`config.mk`:
```
export PLATFORM = asap7
export DESIGN_NAME = ramb16_s1_port_arbiter
export DESIGN_NICKNAME = d
export VERILOG_FILES = /design/src/rtl/ramb16_s1_port_arbiter.sv
export SDC_FILE = /design/constraint.sdc
export NUM_CORES = 1
export LEC_CHECK = 0
export ABC_CLOCK_PERIOD_IN_PS = 340
export BUFFER_PORTS_ARGS = -buffer_cell BUFx2_ASAP7_75t_R
export CAP_MARGIN = 0
export CORE_MARGIN = 2
export CORE_UTILIZATION = 40
export CORNER = TC
export DETAILED_ROUTE_END_ITERATION = 8
export GPL_TIMING_DRIVEN = 0
export PLACE_DENSITY = 0.65
export SLEW_MARGIN = 10
export SYNTH_ARGS = -nofsm -noshare
export SYNTH_HDL_FRONTEND = slang
export SYNTH_SLANG_ARGS = --single-unit
```
`constraint.sdc`:
```
# times in ps, capacitances in fF
create_clock -name CLK -period 340 [get_ports CLK]
set_clock_uncertainty 5 [all_clocks]
set_input_delay 17 -clock CLK [delete_from_list [all_inputs] [get_ports CLK]]
set_output_delay 17 -clock CLK [all_outputs]
set_load 2 [all_outputs]
```
`src/rtl/ramb16_s1_port_arbiter.sv`:
```
// Two-requester round-robin arbiter for one port of a 16K x 1 block RAM,
// with a sequential full-memory clear engine sharing the same RAM port.
module ramb16_s1_port_arbiter #(
  parameter bit CLR_ON_RESET = 1'b1,
  parameter bit CLR_VAL_DEF  = 1'b0
) (
  input  logic        CLK,
  input  logic        RSTN,
  input  logic        REQ0,
  input  logic        REQ1,
  input  logic        WE0,
  input  logic        WE1,
  input  logic [13:0] ADDR0,
  input  logic [13:0] ADDR1,
  input  logic        DI0,
  input  logic        DI1,
  output logic        GNT0,
  output logic        GNT1,
  output logic        RVALID0,
  output logic        RVALID1,
  output logic        RDATA0,
  output logic        RDATA1,
  input  logic        CLR_REQ,
  input  logic        CLR_VAL,
  output logic        BUSY,
  output logic        RAM_EN,
  output logic        RAM_WE,
  output logic        RAM_SSR,
  output logic [13:0] RAM_ADDR,
  output logic        RAM_DI,
  input  logic        RAM_DO
);

  localparam int unsigned AW = 14;
  localparam logic [AW-1:0] LAST_ADDR = '1;

  typedef enum logic {IDLE, CLEAR} state_e;

  typedef struct packed {
    logic          en;
    logic          we;
    logic [AW-1:0] addr;
    logic          di;
  } ram_cmd_t;

  state_e        state_q, state_d;
  logic          prio_q, prio_d;        // 0: requester 0 wins a tie
  logic          rst_clr_q;             // first cycle after reset acts as a clear request
  logic          clr_val_q, clr_val_d;
  logic [AW-1:0] cnt_q, cnt_d;
  logic          busy_q, busy_d;
  ram_cmd_t      ram_q, ram_d;
  logic [1:0]    rd_pend_q, rd_pend_d;  // read issued to RAM this cycle
  logic [1:0]    rvalid_q;

  logic clr_start_c;
  logic arb_en_c;
  logic gnt0_c;
  logic gnt1_c;

  // Grant decode: a clear start blocks arbitration in its own cycle.
  always_comb begin
    clr_start_c = (state_q == IDLE) && (CLR_REQ || rst_clr_q);
    arb_en_c    = RSTN && (state_q == IDLE) && !clr_start_c;
    gnt0_c      = arb_en_c && REQ0 && (!REQ1 || !prio_q);
    gnt1_c      = arb_en_c && REQ1 && (!REQ0 ||  prio_q);
  end

  // Next-state, RAM command and pointer update.
  always_comb begin
    state_d   = state_q;
    prio_d    = prio_q;
    clr_val_d = clr_val_q;
    cnt_d     = cnt_q;
    busy_d    = busy_q;
    ram_d     = '0;
    rd_pend_d = {gnt1_c && !WE1, gnt0_c && !WE0};

    case (state_q)
      IDLE: begin
        if (clr_start_c) begin
          state_d   = CLEAR;
          cnt_d     = '0;
          busy_d    = 1'b1;
          clr_val_d = rst_clr_q ? CLR_VAL_DEF : CLR_VAL;
        end else if (gnt0_c) begin
          ram_d.en   = 1'b1;
          ram_d.we   = WE0;
          ram_d.addr = ADDR0;
          ram_d.di   = DI0;
          prio_d     = 1'b1;
        end else if (gnt1_c) begin
          ram_d.en   = 1'b1;
          ram_d.we   = WE1;
          ram_d.addr = ADDR1;
          ram_d.di   = DI1;
          prio_d     = 1'b0;
        end
      end
      CLEAR: begin
        ram_d.en   = 1'b1;
        ram_d.we   = 1'b1;
        ram_d.addr = cnt_q;
        ram_d.di   = clr_val_q;
        cnt_d      = cnt_q + AW'(1);
        if (cnt_q == LAST_ADDR) begin
          state_d = IDLE;
          busy_d  = 1'b0;
        end
      end
      default: state_d = IDLE;
    endcase
  end

  // State and output registers with synchronous active-low reset.
  always_ff @(posedge CLK) begin
    if (!RSTN) begin
      state_q   <= IDLE;
      prio_q    <= 1'b0;
      rst_clr_q <= CLR_ON_RESET;
      clr_val_q <= 1'b0;
      cnt_q     <= '0;
      busy_q    <= 1'b0;
      ram_q     <= '0;
      rd_pend_q <= '0;
      rvalid_q  <= '0;
    end else begin
      state_q   <= state_d;
      prio_q    <= prio_d;
      rst_clr_q <= 1'b0;
      clr_val_q <= clr_val_d;
      cnt_q     <= cnt_d;
      busy_q    <= busy_d;
      ram_q     <= ram_d;
      rd_pend_q <= rd_pend_d;
      rvalid_q  <= rd_pend_q;
    end
  end

  assign GNT0     = gnt0_c;
  assign GNT1     = gnt1_c;
  assign RVALID0  = rvalid_q[0];
  assign RVALID1  = rvalid_q[1];
  // RAM_DO is valid in the strobe cycle; masked so it reads 0 otherwise.
  assign RDATA0   = rvalid_q[0] && RAM_DO;
  assign RDATA1   = rvalid_q[1] && RAM_DO;
  assign BUSY     = busy_q;
  assign RAM_EN   = ram_q.en;
  assign RAM_WE   = ram_q.we;
  assign RAM_ADDR = ram_q.addr;
  assign RAM_DI   = ram_q.di;
  assign RAM_SSR  = 1'b0;

endmodule

```
==> impl_table.tex, run 1 <==
\begin{tabular}{lr}
\hline
Metric & Value \\
\hline
\multicolumn{2}{l}{\textbf{Setup path}} \\
Data arrival time of the critical path & between 200 and 300 ps \\
Maximum single-stage delay on the critical path & just under 60 ps \\
Required time worst endpoint & between 300 and 400 ps \\
Class of the most critical setup path & flip-flop to primary output \\
Biggest fanout along the worst timing path & 10 \\
Kind of launch point of the worst setup path & flip-flop \\
R2R setup slack & $\sim$39 ps \\
Critical Path Slowest Stage Cell & DFFHQNx1\_ASAP7\_75t\_R \\
Most frequent CP cell & BUFx2\_ASAP7\_75t\_R \\
Cell-by-cell trace of the critical path & BUFx6f, AND2x2, AND3x1, NAND3x1, INVx2, BUFx2, BUFx2 \\
Type of element capturing the critical path & primary output \\
\multicolumn{2}{l}{\textbf{Final layout}} \\
Post-route cell area & 36.7 um\^{}2 \\
Diode insertion count for antenna repair & 0 \\
Top library cells by usage in the layout, fill and taps aside & BUFx2\_ASAP7\_75t\_R (118), INVx1\_ASAP7\_75t\_R (41), DFFHQNx1\_ASAP7\_75t\_R (40) \\
Fraction of final layout cells sized beyond drive strength 1 & between 40\% and 50\% \\
Post-synthesis to final-layout area growth & 34.9\% \\
Fill cell count & 350 \\
Leading cell type in the layout, fill and taps excluded & BUFx2\_ASAP7\_75t\_R \\
Nets@finish & roughly 360 \\
\multicolumn{2}{l}{\textbf{Synth}} \\
Warnings, synthesis & 1 \\
Cell type with the largest total area after synthesis & DFFHQNx1\_ASAP7\_75t\_R \\
Unique cell type count in the Yosys netlist & 27 \\
Cell area after technology mapping & 27.2 um\^{}2 \\
Flip-flop and latch count after synthesis & 40 \\
Leading post-synthesis cells by cell area & DFFHQNx1\_ASAP7\_75t\_R (43\%), AND3x1\_ASAP7\_75t\_R (8.4\%), OA21x2\_ASAP7\_75t\_R (8.3\%), AO22x1\_ASAP7\_75t\_R (6.8\%), INVx1\_ASAP7\_75t\_R (6.8\%) \\
Cell count after synthesis & about 220 \\
Synth Net Count & between 200 and 300 \\
Synth top area share & around 43\% \\
Sequential-to-total area share from yosys stat & $\sim$43\% \\
Mapped Avg Cell Area & roughly 0.12 um\^{}2 \\
\multicolumn{2}{l}{\textbf{Clock network}} \\
Number of sinks handled by clock tree synthesis & 40 \\
Buffer type at the clock tree root & BUFx2\_ASAP7\_75t\_R \\
Clock-pin slew on the worst setup and hold paths & $\sim$36 ps \\
Maximum buffer depth of the clock tree & 2 \\
CTS tree & done \\
Clock latency on the worst-skew pair & 53 ps \\
Number of buffers inserted by post-CTS setup repair & 0 \\
Total clock buffers created by CTS & 5 \\
Number of H-tree levels & 2 \\
\multicolumn{2}{l}{\textbf{Place}} \\
Number of buffer cells added on primary ports & 61 \\
RD Place Congestion & approximately 0.55 \\
Post-placement cell area & $\sim$33 um\^{}2 \\
Estimated wirelength of the detail-placed design & $\sim$510 um \\
Pre-CTS worst setup slack & approximately 47 ps \\
\multicolumn{2}{l}{\textbf{Timing}} \\
RSZ-0062 raised after global routing & false \\
Max-slew headroom & between 70 and 80\% \\
\# setup viols final & 0 \\
Minimum period implied by the final worst setup slack & $\sim$320 ps \\
Final-report hold violation count & 0 \\
Fmax achieved & 3120 MHz \\
Final worst slack & 20.0 ps \\
Post-route worst hold slack & approximately 4.7 ps \\
Share of the cycle needed by the critical path after routing & between 90\% and 100\% \\
Aggregate negative setup slack & 0 ps \\
Count of pins over their slew limit & 0 \\
Actual transition at the worst max-transition pin & slightly above 70 ps \\
\multicolumn{2}{l}{\textbf{Global route}} \\
Largest net degree at the start of global routing & 12 \\
Via count of the first global-routing pass & $\sim$2100 \\
Gr usage total & 5.33\% \\
Wire length of the first global-routing pass & 1020 um \\
Overflow after GRT & 0 \\
\multicolumn{2}{l}{\textbf{Pwr}} \\
PwrDens & $\sim$6800 mW/mm\^{}2 \\
Overall power after layout & 248 uW \\
Worst ir drop on vdd & $\sim$1500 uV \\
Pleak & between 30 and 40 nW \\
\multicolumn{2}{l}{\textbf{Drt}} \\
Aggregate routed wire length & 654 um \\
Drt first-iter violations & 37 \\
Vias per Instance & between 5 and 6 \\
Drc violations & 0 \\
First-pass iteration count of the detailed router & 4 \\
Total via count in the routed design & roughly 2200 \\
Remaining antenna violation count & 0 \\
Drt wl/cell & 1.71 um \\
\multicolumn{2}{l}{\textbf{Die}} \\
Core box area & 63.8 um\^{}2 \\
Die Width & between 10 and 15 um \\
Standard-cell row count & 29 \\
Die height & around 12 um \\
Floorplan die area & 150 um\^{}2 \\
Initial Utilization & between 40\% and 50\% \\
Boundary pin count & 64 \\
\multicolumn{2}{l}{\textbf{Hold path}} \\
Type of the tightest min-delay check & primary input to flip-flop \\
\multicolumn{2}{l}{\textbf{Status}} \\
Outcome & complete, no violations \\
\multicolumn{2}{l}{\textbf{Job}} \\
Max cap viols & 0 \\
\hline
\end{tabular}
==> cells in the mapped netlist, drive strengths merged <==
| library cell | count |
|---|---|
| INV | 42 |
| DFFHQN | 40 |
| AND3 | 26 |
| OA21 | 22 |
| BUF | 16 |
| AO22 | 14 |
| OR3 | 8 |
| AND2 | 7 |
| NOR2 | 7 |
| AO21 | 6 |
| AND4 | 5 |
| NAND2 | 5 |
| OA211 | 4 |
| OR4 | 4 |
| OAI22 | 3 |
| NOR3 | 2 |
| AO221 | 1 |
| AO32 | 1 |
| AOI211 | 1 |
| NAND3 | 1 |
| OR2 | 1 |
| OR5 | 1 |
| TIELO | 1 |
| XOR2 | 1 |
==> cells by family after synthesis <==
| logic type | synth area share, % |
|---|---|
| compound gates | 21.9 |
| xor+xnor | 0.590 |
| buf+inv | 11.4 |
| flops | 42.9 |
| other cells | 0.161 |
| simple gates | 23.0 |
==> power breakdown <==
| part | total, mW | internal [mW] | switching [mW] | leakage, nW |
|---|---|---|---|---|
| Sequential | 0.143 | 0.141 | 0.00153 | 8.82 |
| Clock | 0.0696 | 0.0261 | 0.0435 | 0.614 |
| Combinational | 0.0359 | 0.0193 | 0.0165 | 24.7 |
| Total | 0.248 | 0.187 | 0.0616 | 34.2 |
==> flip-flops by register name, summed over array words and instances (netlist names) <==
register / cells
cnt_q: 14
rd_pend_q: 2
prio_q: 1
BUSY: 1
RAM_EN: 1
state_q: 1
rvalid_q: 2
RAM_WE: 1
rst_clr_q: 1
RAM_ADDR: 14
clr_val_q: 1
RAM_DI: 1
==> critical path: cells and delay by family (launching register included) <==
family        cells  cell delay (ps)
buf+inv           4              109
flops             1               60
simple gates      3               73
==> through the flow <==
| step | cells | util [%] |
|---|---|---|
| final | 383 | 57.4 |
| after global routing | 383 | 57.4 |
| after CTS | 383 | 57.4 |
| after detailed placement | 338 | 52.2 |
| after global placement | 338 | 52.2 |
| after floorplan | 219 | - |
==> what timing repair did <==
| action | in CTS | in global routing |
|---|---|---|
| hold endpoints to repair | 24 | 0 |
| resized for setup | 0 | 1 |
| hold buffers | 37 | 0 |
| endpoints found under the setup margin | 0 | 1 |
==> path summary, 6_finish.rpt <==
path / startpoint / endpoint / depth (start not counted)
setup / recovery: state_q$_SDFF_PN0_ / GNT1 / 7
hold / removal: ADDR1[0] / RAM_ADDR[0]$_SDFF_PN0_ / 3
setup reg to reg: state_q$_SDFF_PN0_ / RAM_ADDR[4]$_SDFF_PN0_ / 9
hold reg to reg: rd_pend_q[1]$_SDFF_PN0_ / rvalid_q[1]$_SDFF_PN0_ / 1
==> layout make-up <==
cell class / instances / area [um^2] / share of cell area, %
clock buffers: 8 / 0.627 / 1.71
well taps: 58 / 1.69 / 4.61
flip-flops and latches: 40 / 11.7 / 31.8
plain buffers: 16 / 1.27 / 3.46
inverters: 42 / 1.85 / 5.05
repair buffers: 98 / 7.14 / 19.5
tie cells: 1 / 0.0437 / 0.119
multi-input cells: 120 / 12.4 / 33.7
==> routing by layer <==
layer  routed length [um]  global-route usage, %  vias up
M1                      -                      -      942
M5                     57                   3.43        0
M6                      0                      0        0
M2                    252                   11.3     1117
M4                     55                   1.59       43
M7                      0                      0        -
M3                    289                   9.86      138
No activity file was read; power rests on OpenSTA's default activity.
==> run 2, diff against run 1 <==
ABC_CLOCK_PERIOD_IN_PS = 380   (was 340)
CORE_UTILIZATION = 56   (was 40)
PLACE_DENSITY = 0.86   (was 0.65)
clock period = 380 ps   (was 340 ps; I/O delays follow)
==> impl_table.tex, run 2 (synthesis results as in run 1) <==
\begin{tabular}{lr}
\hline
Metric & Value \\
\hline
\multicolumn{2}{l}{\textbf{Final layout}} \\
Top library cells by usage in the layout, fill and taps aside & BUFx2\_ASAP7\_75t\_R (117), INVx1\_ASAP7\_75t\_R (42), DFFHQNx1\_ASAP7\_75t\_R (40) \\
Post-synthesis to final-layout area growth & 33.7\% \\
Fraction of final layout cells sized beyond drive strength 1 & approximately 48\% \\
Leading cell type in the layout, fill and taps excluded & BUFx2\_ASAP7\_75t\_R \\
Diode insertion count for antenna repair & 0 \\
Fill cell count & 229 \\
Nets@finish & around 360 \\
Post-route non-filler standard cell count & about 370 \\
\multicolumn{2}{l}{\textbf{Setup path}} \\
Kind of launch point of the worst setup path & flip-flop \\
Required time worst endpoint & $\sim$360 ps \\
Type of element capturing the critical path & primary output \\
Critical path endpoint & GNT1 \\
Worst r2r path cells & 9 \\
Worst flop-to-flop path startpoint & state\_q\$\_SDFF\_PN0\_ \\
Biggest fanout along the worst timing path & 10 \\
Data arrival time of the critical path & between 300 and 400 ps \\
Launch point of the worst path & state\_q\$\_SDFF\_PN0\_ \\
Class of the most critical setup path & flip-flop to primary output \\
R2R setup slack & 66 ps \\
Reg-to-Reg End & RAM\_ADDR[7]\$\_SDFF\_PN0\_ \\
\multicolumn{2}{l}{\textbf{Timing}} \\
Final-report hold violation count & 0 \\
Share of the cycle needed by the critical path after routing & 88.1\% \\
Aggregate negative setup slack & 0 ps \\
Fmax achieved & 2990 MHz \\
Final worst slack & 45.3 ps \\
\# setup viols final & 0 \\
Minimum period implied by the final worst setup slack & 335 ps \\
Count of pins over their slew limit & 0 \\
Post-route worst hold slack & between 3 and 4 ps \\
RSZ-0062 raised after global routing & false \\
Actual transition at the worst max-transition pin & between 70 and 80 ps \\
Max-slew headroom & around 78\% \\
\multicolumn{2}{l}{\textbf{Clock network}} \\
Count of cells resized by post-cts repair & 0 \\
Clock latency on the worst-skew pair & between 50 and 60 ps \\
Total clock buffers created by CTS & 5 \\
Clock-pin slew on the worst setup and hold paths & 35 ps \\
Maximum buffer depth of the clock tree & 2 \\
Number of sinks handled by clock tree synthesis & 40 \\
Buffer type at the clock tree root & BUFx2\_ASAP7\_75t\_R \\
CTS tree & done \\
Number of H-tree levels & 2 \\
\multicolumn{2}{l}{\textbf{Die}} \\
Die Width & between 10 and 15 um \\
Standard-cell row count & 25 \\
Die height & around 11 um \\
Boundary pin count & 64 \\
Core box area & $\sim$47 um\^{}2 \\
Floorplan die area & about 120 um\^{}2 \\
Initial Utilization & between 50\% and 60\% \\
\multicolumn{2}{l}{\textbf{Status}} \\
Outcome & complete, no violations \\
\multicolumn{2}{l}{\textbf{Pwr}} \\
Pleak & 34.1 nW \\
Internal Power & 167 uW \\
Logic gate share of total power & $\sim$14\% \\
Worst ir drop on vdd & $\sim$1600 uV \\
Net switching power & 55.0 uW \\
Sequential share of power & 57.6\% \\
Switching Share & roughly a quarter \\
PwrDens & 6110 mW/mm\^{}2 \\
Clock group share of total power & between 20\% and 30\% \\
\multicolumn{2}{l}{\textbf{Drt}} \\
Drt first-iter violations & 40 \\
Routed length on M4 & around 60 um \\
Vias per Instance & roughly 6.2 \\
Remaining antenna violation count & 0 \\
First-pass iteration count of the detailed router & 4 \\
Drc violations & 0 \\
WL M3 & approximately 320 um \\
Wl on M2 & around 240 um \\
Total via count in the routed design & about 2300 \\
Aggregate routed wire length & between 600 and 700 um \\
Drt wl/cell & between 1.5 and 2 um \\
\multicolumn{2}{l}{\textbf{Job}} \\
Max cap viols & 0 \\
\multicolumn{2}{l}{\textbf{Global route}} \\
Overflow after GRT & 0 \\
Gr usage total & approximately 6.9\% \\
Via count of the first global-routing pass & between 2000 and 2500 \\
Largest net degree at the start of global routing & 12 \\
Wire length of the first global-routing pass & about 1100 um \\
\multicolumn{2}{l}{\textbf{Place}} \\
Number of buffer cells added on primary ports & between 60 and 70 \\
RD Place Congestion & 0.507 \\
Number of cells after detailed placement & 330 \\
Estimated wirelength of the detail-placed design & 492 um \\
Pre-CTS worst setup slack & just under 90 ps \\
\multicolumn{2}{l}{\textbf{Hold path}} \\
Type of the tightest min-delay check & primary input to flip-flop \\
Worst hold stages & 3 \\
\hline
\end{tabular}
-- run 2: cell count changes in the layout (fill, tap and decap cells not counted) --
cell,previous run,this run
INVx1_ASAP7_75t_R,41,42
BUFx2_ASAP7_75t_R,118,117
INVx2_ASAP7_75t_R,1,0
-- run 2: power by group through the flow --
stage / combinational (mW) / sequential, mW / clock (mW)
finish: 0.0320 / 0.128 / 0.0621
detailed placement: 0.0274 / 0.133 / 0
global route: 0.0336 / 0.128 / 0.0659
CTS: 0.0317 / 0.128 / 0.0625
global placement: 0.0271 / 0.133 / 0
floorplan: 0.0167 / 0.133 / 0
-- run 2: per-stage QoR --
stage / utilization [%] / instance area (um^2) / total power [mW]
finish: 77.9 / 36.3 / 0.222
global route: 77.9 / 36.3 / 0.227
CTS: 77.9 / 36.3 / 0.222
detailed placement: 70.9 / 33.1 / 0.161
global placement: 70.9 / 33.1 / 0.160
floorplan: - / 27.2 / 0.150
-- run 2: worst min-delay path by stage --
stage,from,to,slack [ps]
final,ADDR0[0],RAM_ADDR[0]$_SDFF_PN0_,4
after global routing,ADDR0[0],RAM_ADDR[0]$_SDFF_PN0_,2
after CTS,ADDR0[0],RAM_ADDR[0]$_SDFF_PN0_,0.4
after detailed placement,WE1,rd_pend_q[1]$_SDFF_PN0_,30
after global placement,WE1,rd_pend_q[1]$_SDFF_PN0_,30
after floorplan,WE1,rd_pend_q[1]$_SDFF_PN0_,11
-- run 2: cell type report --
type                       instances  area (um^2)  area share [%]
multi-input combinational        120         12.4            34.0
inverter                          42         1.84            5.06
timing repair buffer              97         7.07            19.5
tie                                1       0.0437           0.120
clock buffer                       8        0.627            1.73
sequential                        40         11.7            32.1
tap                               50         1.46            4.01
buffer                            16         1.27            3.49
-- run 2: worst max-delay path: stages, from the launching register on --
cell and delay, ps:
DFFHQNx1_ASAP7_75t_R 60, BUFx6f_ASAP7_75t_R 23, AND2x2_ASAP7_75t_R 19, AND3x1_ASAP7_75t_R 34
NAND3x1_ASAP7_75t_R 20, INVx1_ASAP7_75t_R 32, BUFx2_ASAP7_75t_R 39, BUFx2_ASAP7_75t_R 27
-- run 2: layer usage --
| layer | track usage, % | part of all wire (%) | up-vias |
|---|---|---|---|
| M1 | - | - | 940 |
| M2 | 13.5 | 35 | 1173 |
| M3 | 13.6 | 47 | 172 |
| M4 | 2.05 | 8.8 | 46 |
| M5 | 4.34 | 8.8 | 0 |
| M6 | 0 | 0 | 0 |
| M7 | 0 | 0 | - |
-- run 2: timing repair --
item | in CTS | in global routing
setup buffers | 0 | 0
endpoints found under the hold margin | 23 | 0
hold buffers | 36 | 0
==> run 3, diff against run 2 <==
ABC_AREA = 1   (was not set)
CORE_UTILIZATION = 58   (was 56)
PLACE_DENSITY = 0.87   (was 0.86)
==> impl_table.tex, run 3 <==
\begin{tabular}{lr}
\hline
Metric & Value \\
\hline
\multicolumn{2}{l}{\textbf{Setup path}} \\
Maximum single-stage delay on the critical path & 68 ps \\
Class of the most critical setup path & flip-flop to primary output \\
Worst flop-to-flop path startpoint & rst\_clr\_q\$\_DFF\_P\_ \\
Most frequent CP cell & NOR2x2\_ASAP7\_75t\_R \\
Data arrival time of the critical path & approximately 280 ps \\
Kind of launch point of the worst setup path & flip-flop \\
Required time worst endpoint & between 300 and 400 ps \\
Worst r2r path cells & 8 \\
Cell-by-cell trace of the critical path & INVx3, NOR2x2, NAND3x2, NOR2x2, BUFx12f, BUFx2 \\
R2R setup slack & between 100 and 150 ps \\
Reg-to-Reg End & RAM\_ADDR[7]\$\_SDFF\_PN0\_ \\
Type of element capturing the critical path & primary output \\
Critical Path Slowest Stage Cell & DFFHQNx1\_ASAP7\_75t\_R \\
Biggest fanout along the worst timing path & 10 \\
\multicolumn{2}{l}{\textbf{Pwr}} \\
Overall power after layout & between 200 and 300 uW \\
PwrDens & 5940 mW/mm\^{}2 \\
Pleak & around 39 nW \\
Worst ir drop on vdd & 1730 uV \\
\multicolumn{2}{l}{\textbf{Synth}} \\
Synth top area share & between 30\% and 40\% \\
Cell area after technology mapping & just over 30 um\^{}2 \\
Most common library cells after synthesis & AOI21x1\_ASAP7\_75t\_R (42), DFFHQNx1\_ASAP7\_75t\_R (40), NOR2x1\_ASAP7\_75t\_R (37) \\
Unique cell type count in the Yosys netlist & 28 \\
Dominant synthesized flop cell & DFFHQNx1\_ASAP7\_75t\_R \\
Sequential-to-total area share from yosys stat & 37.7\% \\
Async set or reset register ratio after synthesis & 0\% \\
Flip-flop and latch count after synthesis & 40 \\
Leading post-synthesis cells by cell area & DFFHQNx1\_ASAP7\_75t\_R (38\%), AOI21x1\_ASAP7\_75t\_R (16\%), NOR2x1\_ASAP7\_75t\_R (10\%), NAND2x1\_ASAP7\_75t\_R (9.3\%), INVx1\_ASAP7\_75t\_R (5.1\%) \\
Most frequent cell after synthesis & AOI21x1\_ASAP7\_75t\_R \\
Mapped Avg Cell Area & around 0.13 um\^{}2 \\
Synth Net Count & approximately 280 \\
Warnings, synthesis & 1 \\
Cell type with the largest total area after synthesis & DFFHQNx1\_ASAP7\_75t\_R \\
Cell count after synthesis & 245 \\
\multicolumn{2}{l}{\textbf{Global route}} \\
Wire length of the first global-routing pass & around 1300 um \\
Largest net degree at the start of global routing & 13 \\
Via count of the first global-routing pass & $\sim$2600 \\
Gr usage total & about 8\% \\
Overflow after GRT & 0 \\
\multicolumn{2}{l}{\textbf{Drt}} \\
Vias per Instance & around 6 \\
Remaining antenna violation count & 0 \\
Total via count in the routed design & between 2000 and 3000 \\
Drt wl/cell & roughly 1.9 um \\
Aggregate routed wire length & between 800 and 900 um \\
First-pass iteration count of the detailed router & 2 \\
Drt first-iter violations & 61 \\
Drc violations & 0 \\
\multicolumn{2}{l}{\textbf{Die}} \\
Initial Utilization & between 60\% and 70\% \\
Floorplan die area & 128 um\^{}2 \\
Die Width & approximately 11 um \\
Boundary pin count & 64 \\
Die height & approximately 11 um \\
Standard-cell row count & 26 \\
Core box area & $\sim$50 um\^{}2 \\
\multicolumn{2}{l}{\textbf{Clock network}} \\
Number of H-tree levels & 2 \\
Clock latency on the worst-skew pair & approximately 56 ps \\
Buffer type at the clock tree root & BUFx2\_ASAP7\_75t\_R \\
Number of sinks handled by clock tree synthesis & 40 \\
CTS tree & done \\
Count of cells resized by post-cts repair & 0 \\
Maximum buffer depth of the clock tree & 2 \\
Total clock buffers created by CTS & 5 \\
Clock-pin slew on the worst setup and hold paths & between 30 and 40 ps \\
\multicolumn{2}{l}{\textbf{Timing}} \\
Actual transition at the worst max-transition pin & roughly 68 ps \\
Post-route worst hold slack & between 0.7 and 0.8 ps \\
\# setup viols final & 0 \\
Minimum period implied by the final worst setup slack & 304 ps \\
Count of pins over their slew limit & 0 \\
Share of the cycle needed by the critical path after routing & approximately four fifths \\
Aggregate negative setup slack & 0 ps \\
Final worst slack & approximately 76 ps \\
Fmax achieved & about 3300 MHz \\
Max-slew headroom & roughly 80\% \\
Final-report hold violation count & 0 \\
RSZ-0062 raised after global routing & false \\
\multicolumn{2}{l}{\textbf{Place}} \\
Number of buffer cells added on primary ports & 61 \\
Number of cells after detailed placement & roughly 360 \\
Estimated wirelength of the detail-placed design & about 530 um \\
Post-placement cell area & about 37 um\^{}2 \\
Pre-CTS worst setup slack & around 140 ps \\
RD Place Congestion & about 0.54 \\
\multicolumn{2}{l}{\textbf{Job}} \\
Max cap viols & 0 \\
\multicolumn{2}{l}{\textbf{Hold path}} \\
HP Start & RSTN \\
Worst hold stages & 4 \\
Type of the tightest min-delay check & primary input to flip-flop \\
End point of the worst hold path & cnt\_q[11]\$\_SDFFE\_PN0P\_ \\
\multicolumn{2}{l}{\textbf{Final layout}} \\
Nets@finish & 422 \\
Leading cell type in the layout, fill and taps excluded & BUFx2\_ASAP7\_75t\_R \\
Area of combinational cells with multiple inputs & approximately 16 um\^{}2 \\
Post-route non-filler standard cell count & 436 \\
Diode insertion count for antenna repair & 0 \\
Util after Layout & between 80\% and 90\% \\
Fraction of final layout cells sized beyond drive strength 1 & 44.8\% \\
Register Area & 11.7 um\^{}2 \\
Post-synthesis to final-layout area growth & 38.6\% \\
Top library cells by usage in the layout, fill and taps aside & BUFx2\_ASAP7\_75t\_R (138), AOI21x1\_ASAP7\_75t\_R (42), DFFHQNx1\_ASAP7\_75t\_R (40) \\
Fill cell count & approximately 220 \\
Post-route cell area & around 43 um\^{}2 \\
\multicolumn{2}{l}{\textbf{Status}} \\
Outcome & complete, no violations \\
\hline
\end{tabular}
run 3: cell types whose count changed after synthesis, moves of 6 or more:
| cell | previous run | this run |
|---|---|---|
| NOR2x2_ASAP7_75t_R | 0 | 6 |
| AND3x1_ASAP7_75t_R | 26 | 1 |
| NOR2x1_ASAP7_75t_R | 7 | 37 |
| AOI21x1_ASAP7_75t_R | 0 | 42 |
| OA21x2_ASAP7_75t_R | 22 | 3 |
| NAND2x1_ASAP7_75t_R | 5 | 33 |
| BUFx2_ASAP7_75t_R | 13 | 2 |
| AO22x1_ASAP7_75t_R | 14 | 0 |
| OAI21x1_ASAP7_75t_R | 0 | 7 |
| INVx1_ASAP7_75t_R | 42 | 36 |
run 3: cell type report:
type | count | area share (%)
multi-input cells | 156 | 37.5
flip-flops and latches | 40 | 27.2
repair buffers | 131 | 22.3
inverters | 38 | 3.98
well taps | 52 | 3.54
plain buffers | 10 | 3.40
clock buffers | 8 | 2.07
tie cells | 1 | 0.102
run 3: cells by family after synthesis:
family / Yosys count / synth area share [%]
flops: 40 / 37.7
xor+xnor: 1 / 0.518
simple gates: 93 / 28.6
compound gates: 62 / 22.8
other cells: 1 / 0.141
buf+inv: 48 / 10.2
run 3: report_power, final:
part | leakage, nW | switching, mW | total (mW) | internal [mW]
Sequential | 8.83 | 0.00194 | 0.128 | 0.126
Combinational | 29.5 | 0.0219 | 0.0437 | 0.0218
Clock | 1.09 | 0.0427 | 0.0828 | 0.0401
run 3: how the worst max path moves through the flow:
stage / end / slack, ps / cells after the start / startpoint
after floorplan: cnt_q[11]$_SDFFE_PN0P_ / 156 / 6 / cnt_q[0]$_SDFFE_PN0P_
after global placement: cnt_q[11]$_SDFFE_PN0P_ / 143 / 6 / cnt_q[0]$_SDFFE_PN0P_
after detailed placement: cnt_q[11]$_SDFFE_PN0P_ / 142 / 6 / cnt_q[0]$_SDFFE_PN0P_
after CTS: GNT0 / 79 / 6 / rst_clr_q$_DFF_P_
after global routing: GNT1 / 64 / 6 / rst_clr_q$_DFF_P_
final: GNT0 / 76 / 6 / rst_clr_q$_DFF_P_
run 3: routing by layer:
| metal | GRT usage [%] | routed length [um] |
|---|---|---|
| M2 | 16.2 | 291 |
| M3 | 17.2 | 405 |
| M4 | 2.44 | 74 |
| M5 | 2.80 | 53 |
| M6 | 0 | 0 |
| M7 | 0 | 0 |
run 3: worst max-delay path: cells and delay by family, from the launching register on:
| family | cells | cell delay, ps |
|---|---|---|
| buf+inv | 3 | 73 |
| flops | 1 | 68 |
| simple gates | 3 | 80 |
run 3: what timing repair did:
action	4_1_cts	5_1_grt
setup endpoints to repair	0	0
hold buffers	70	0
setup buffers	0	0
hold endpoints to repair	30	0
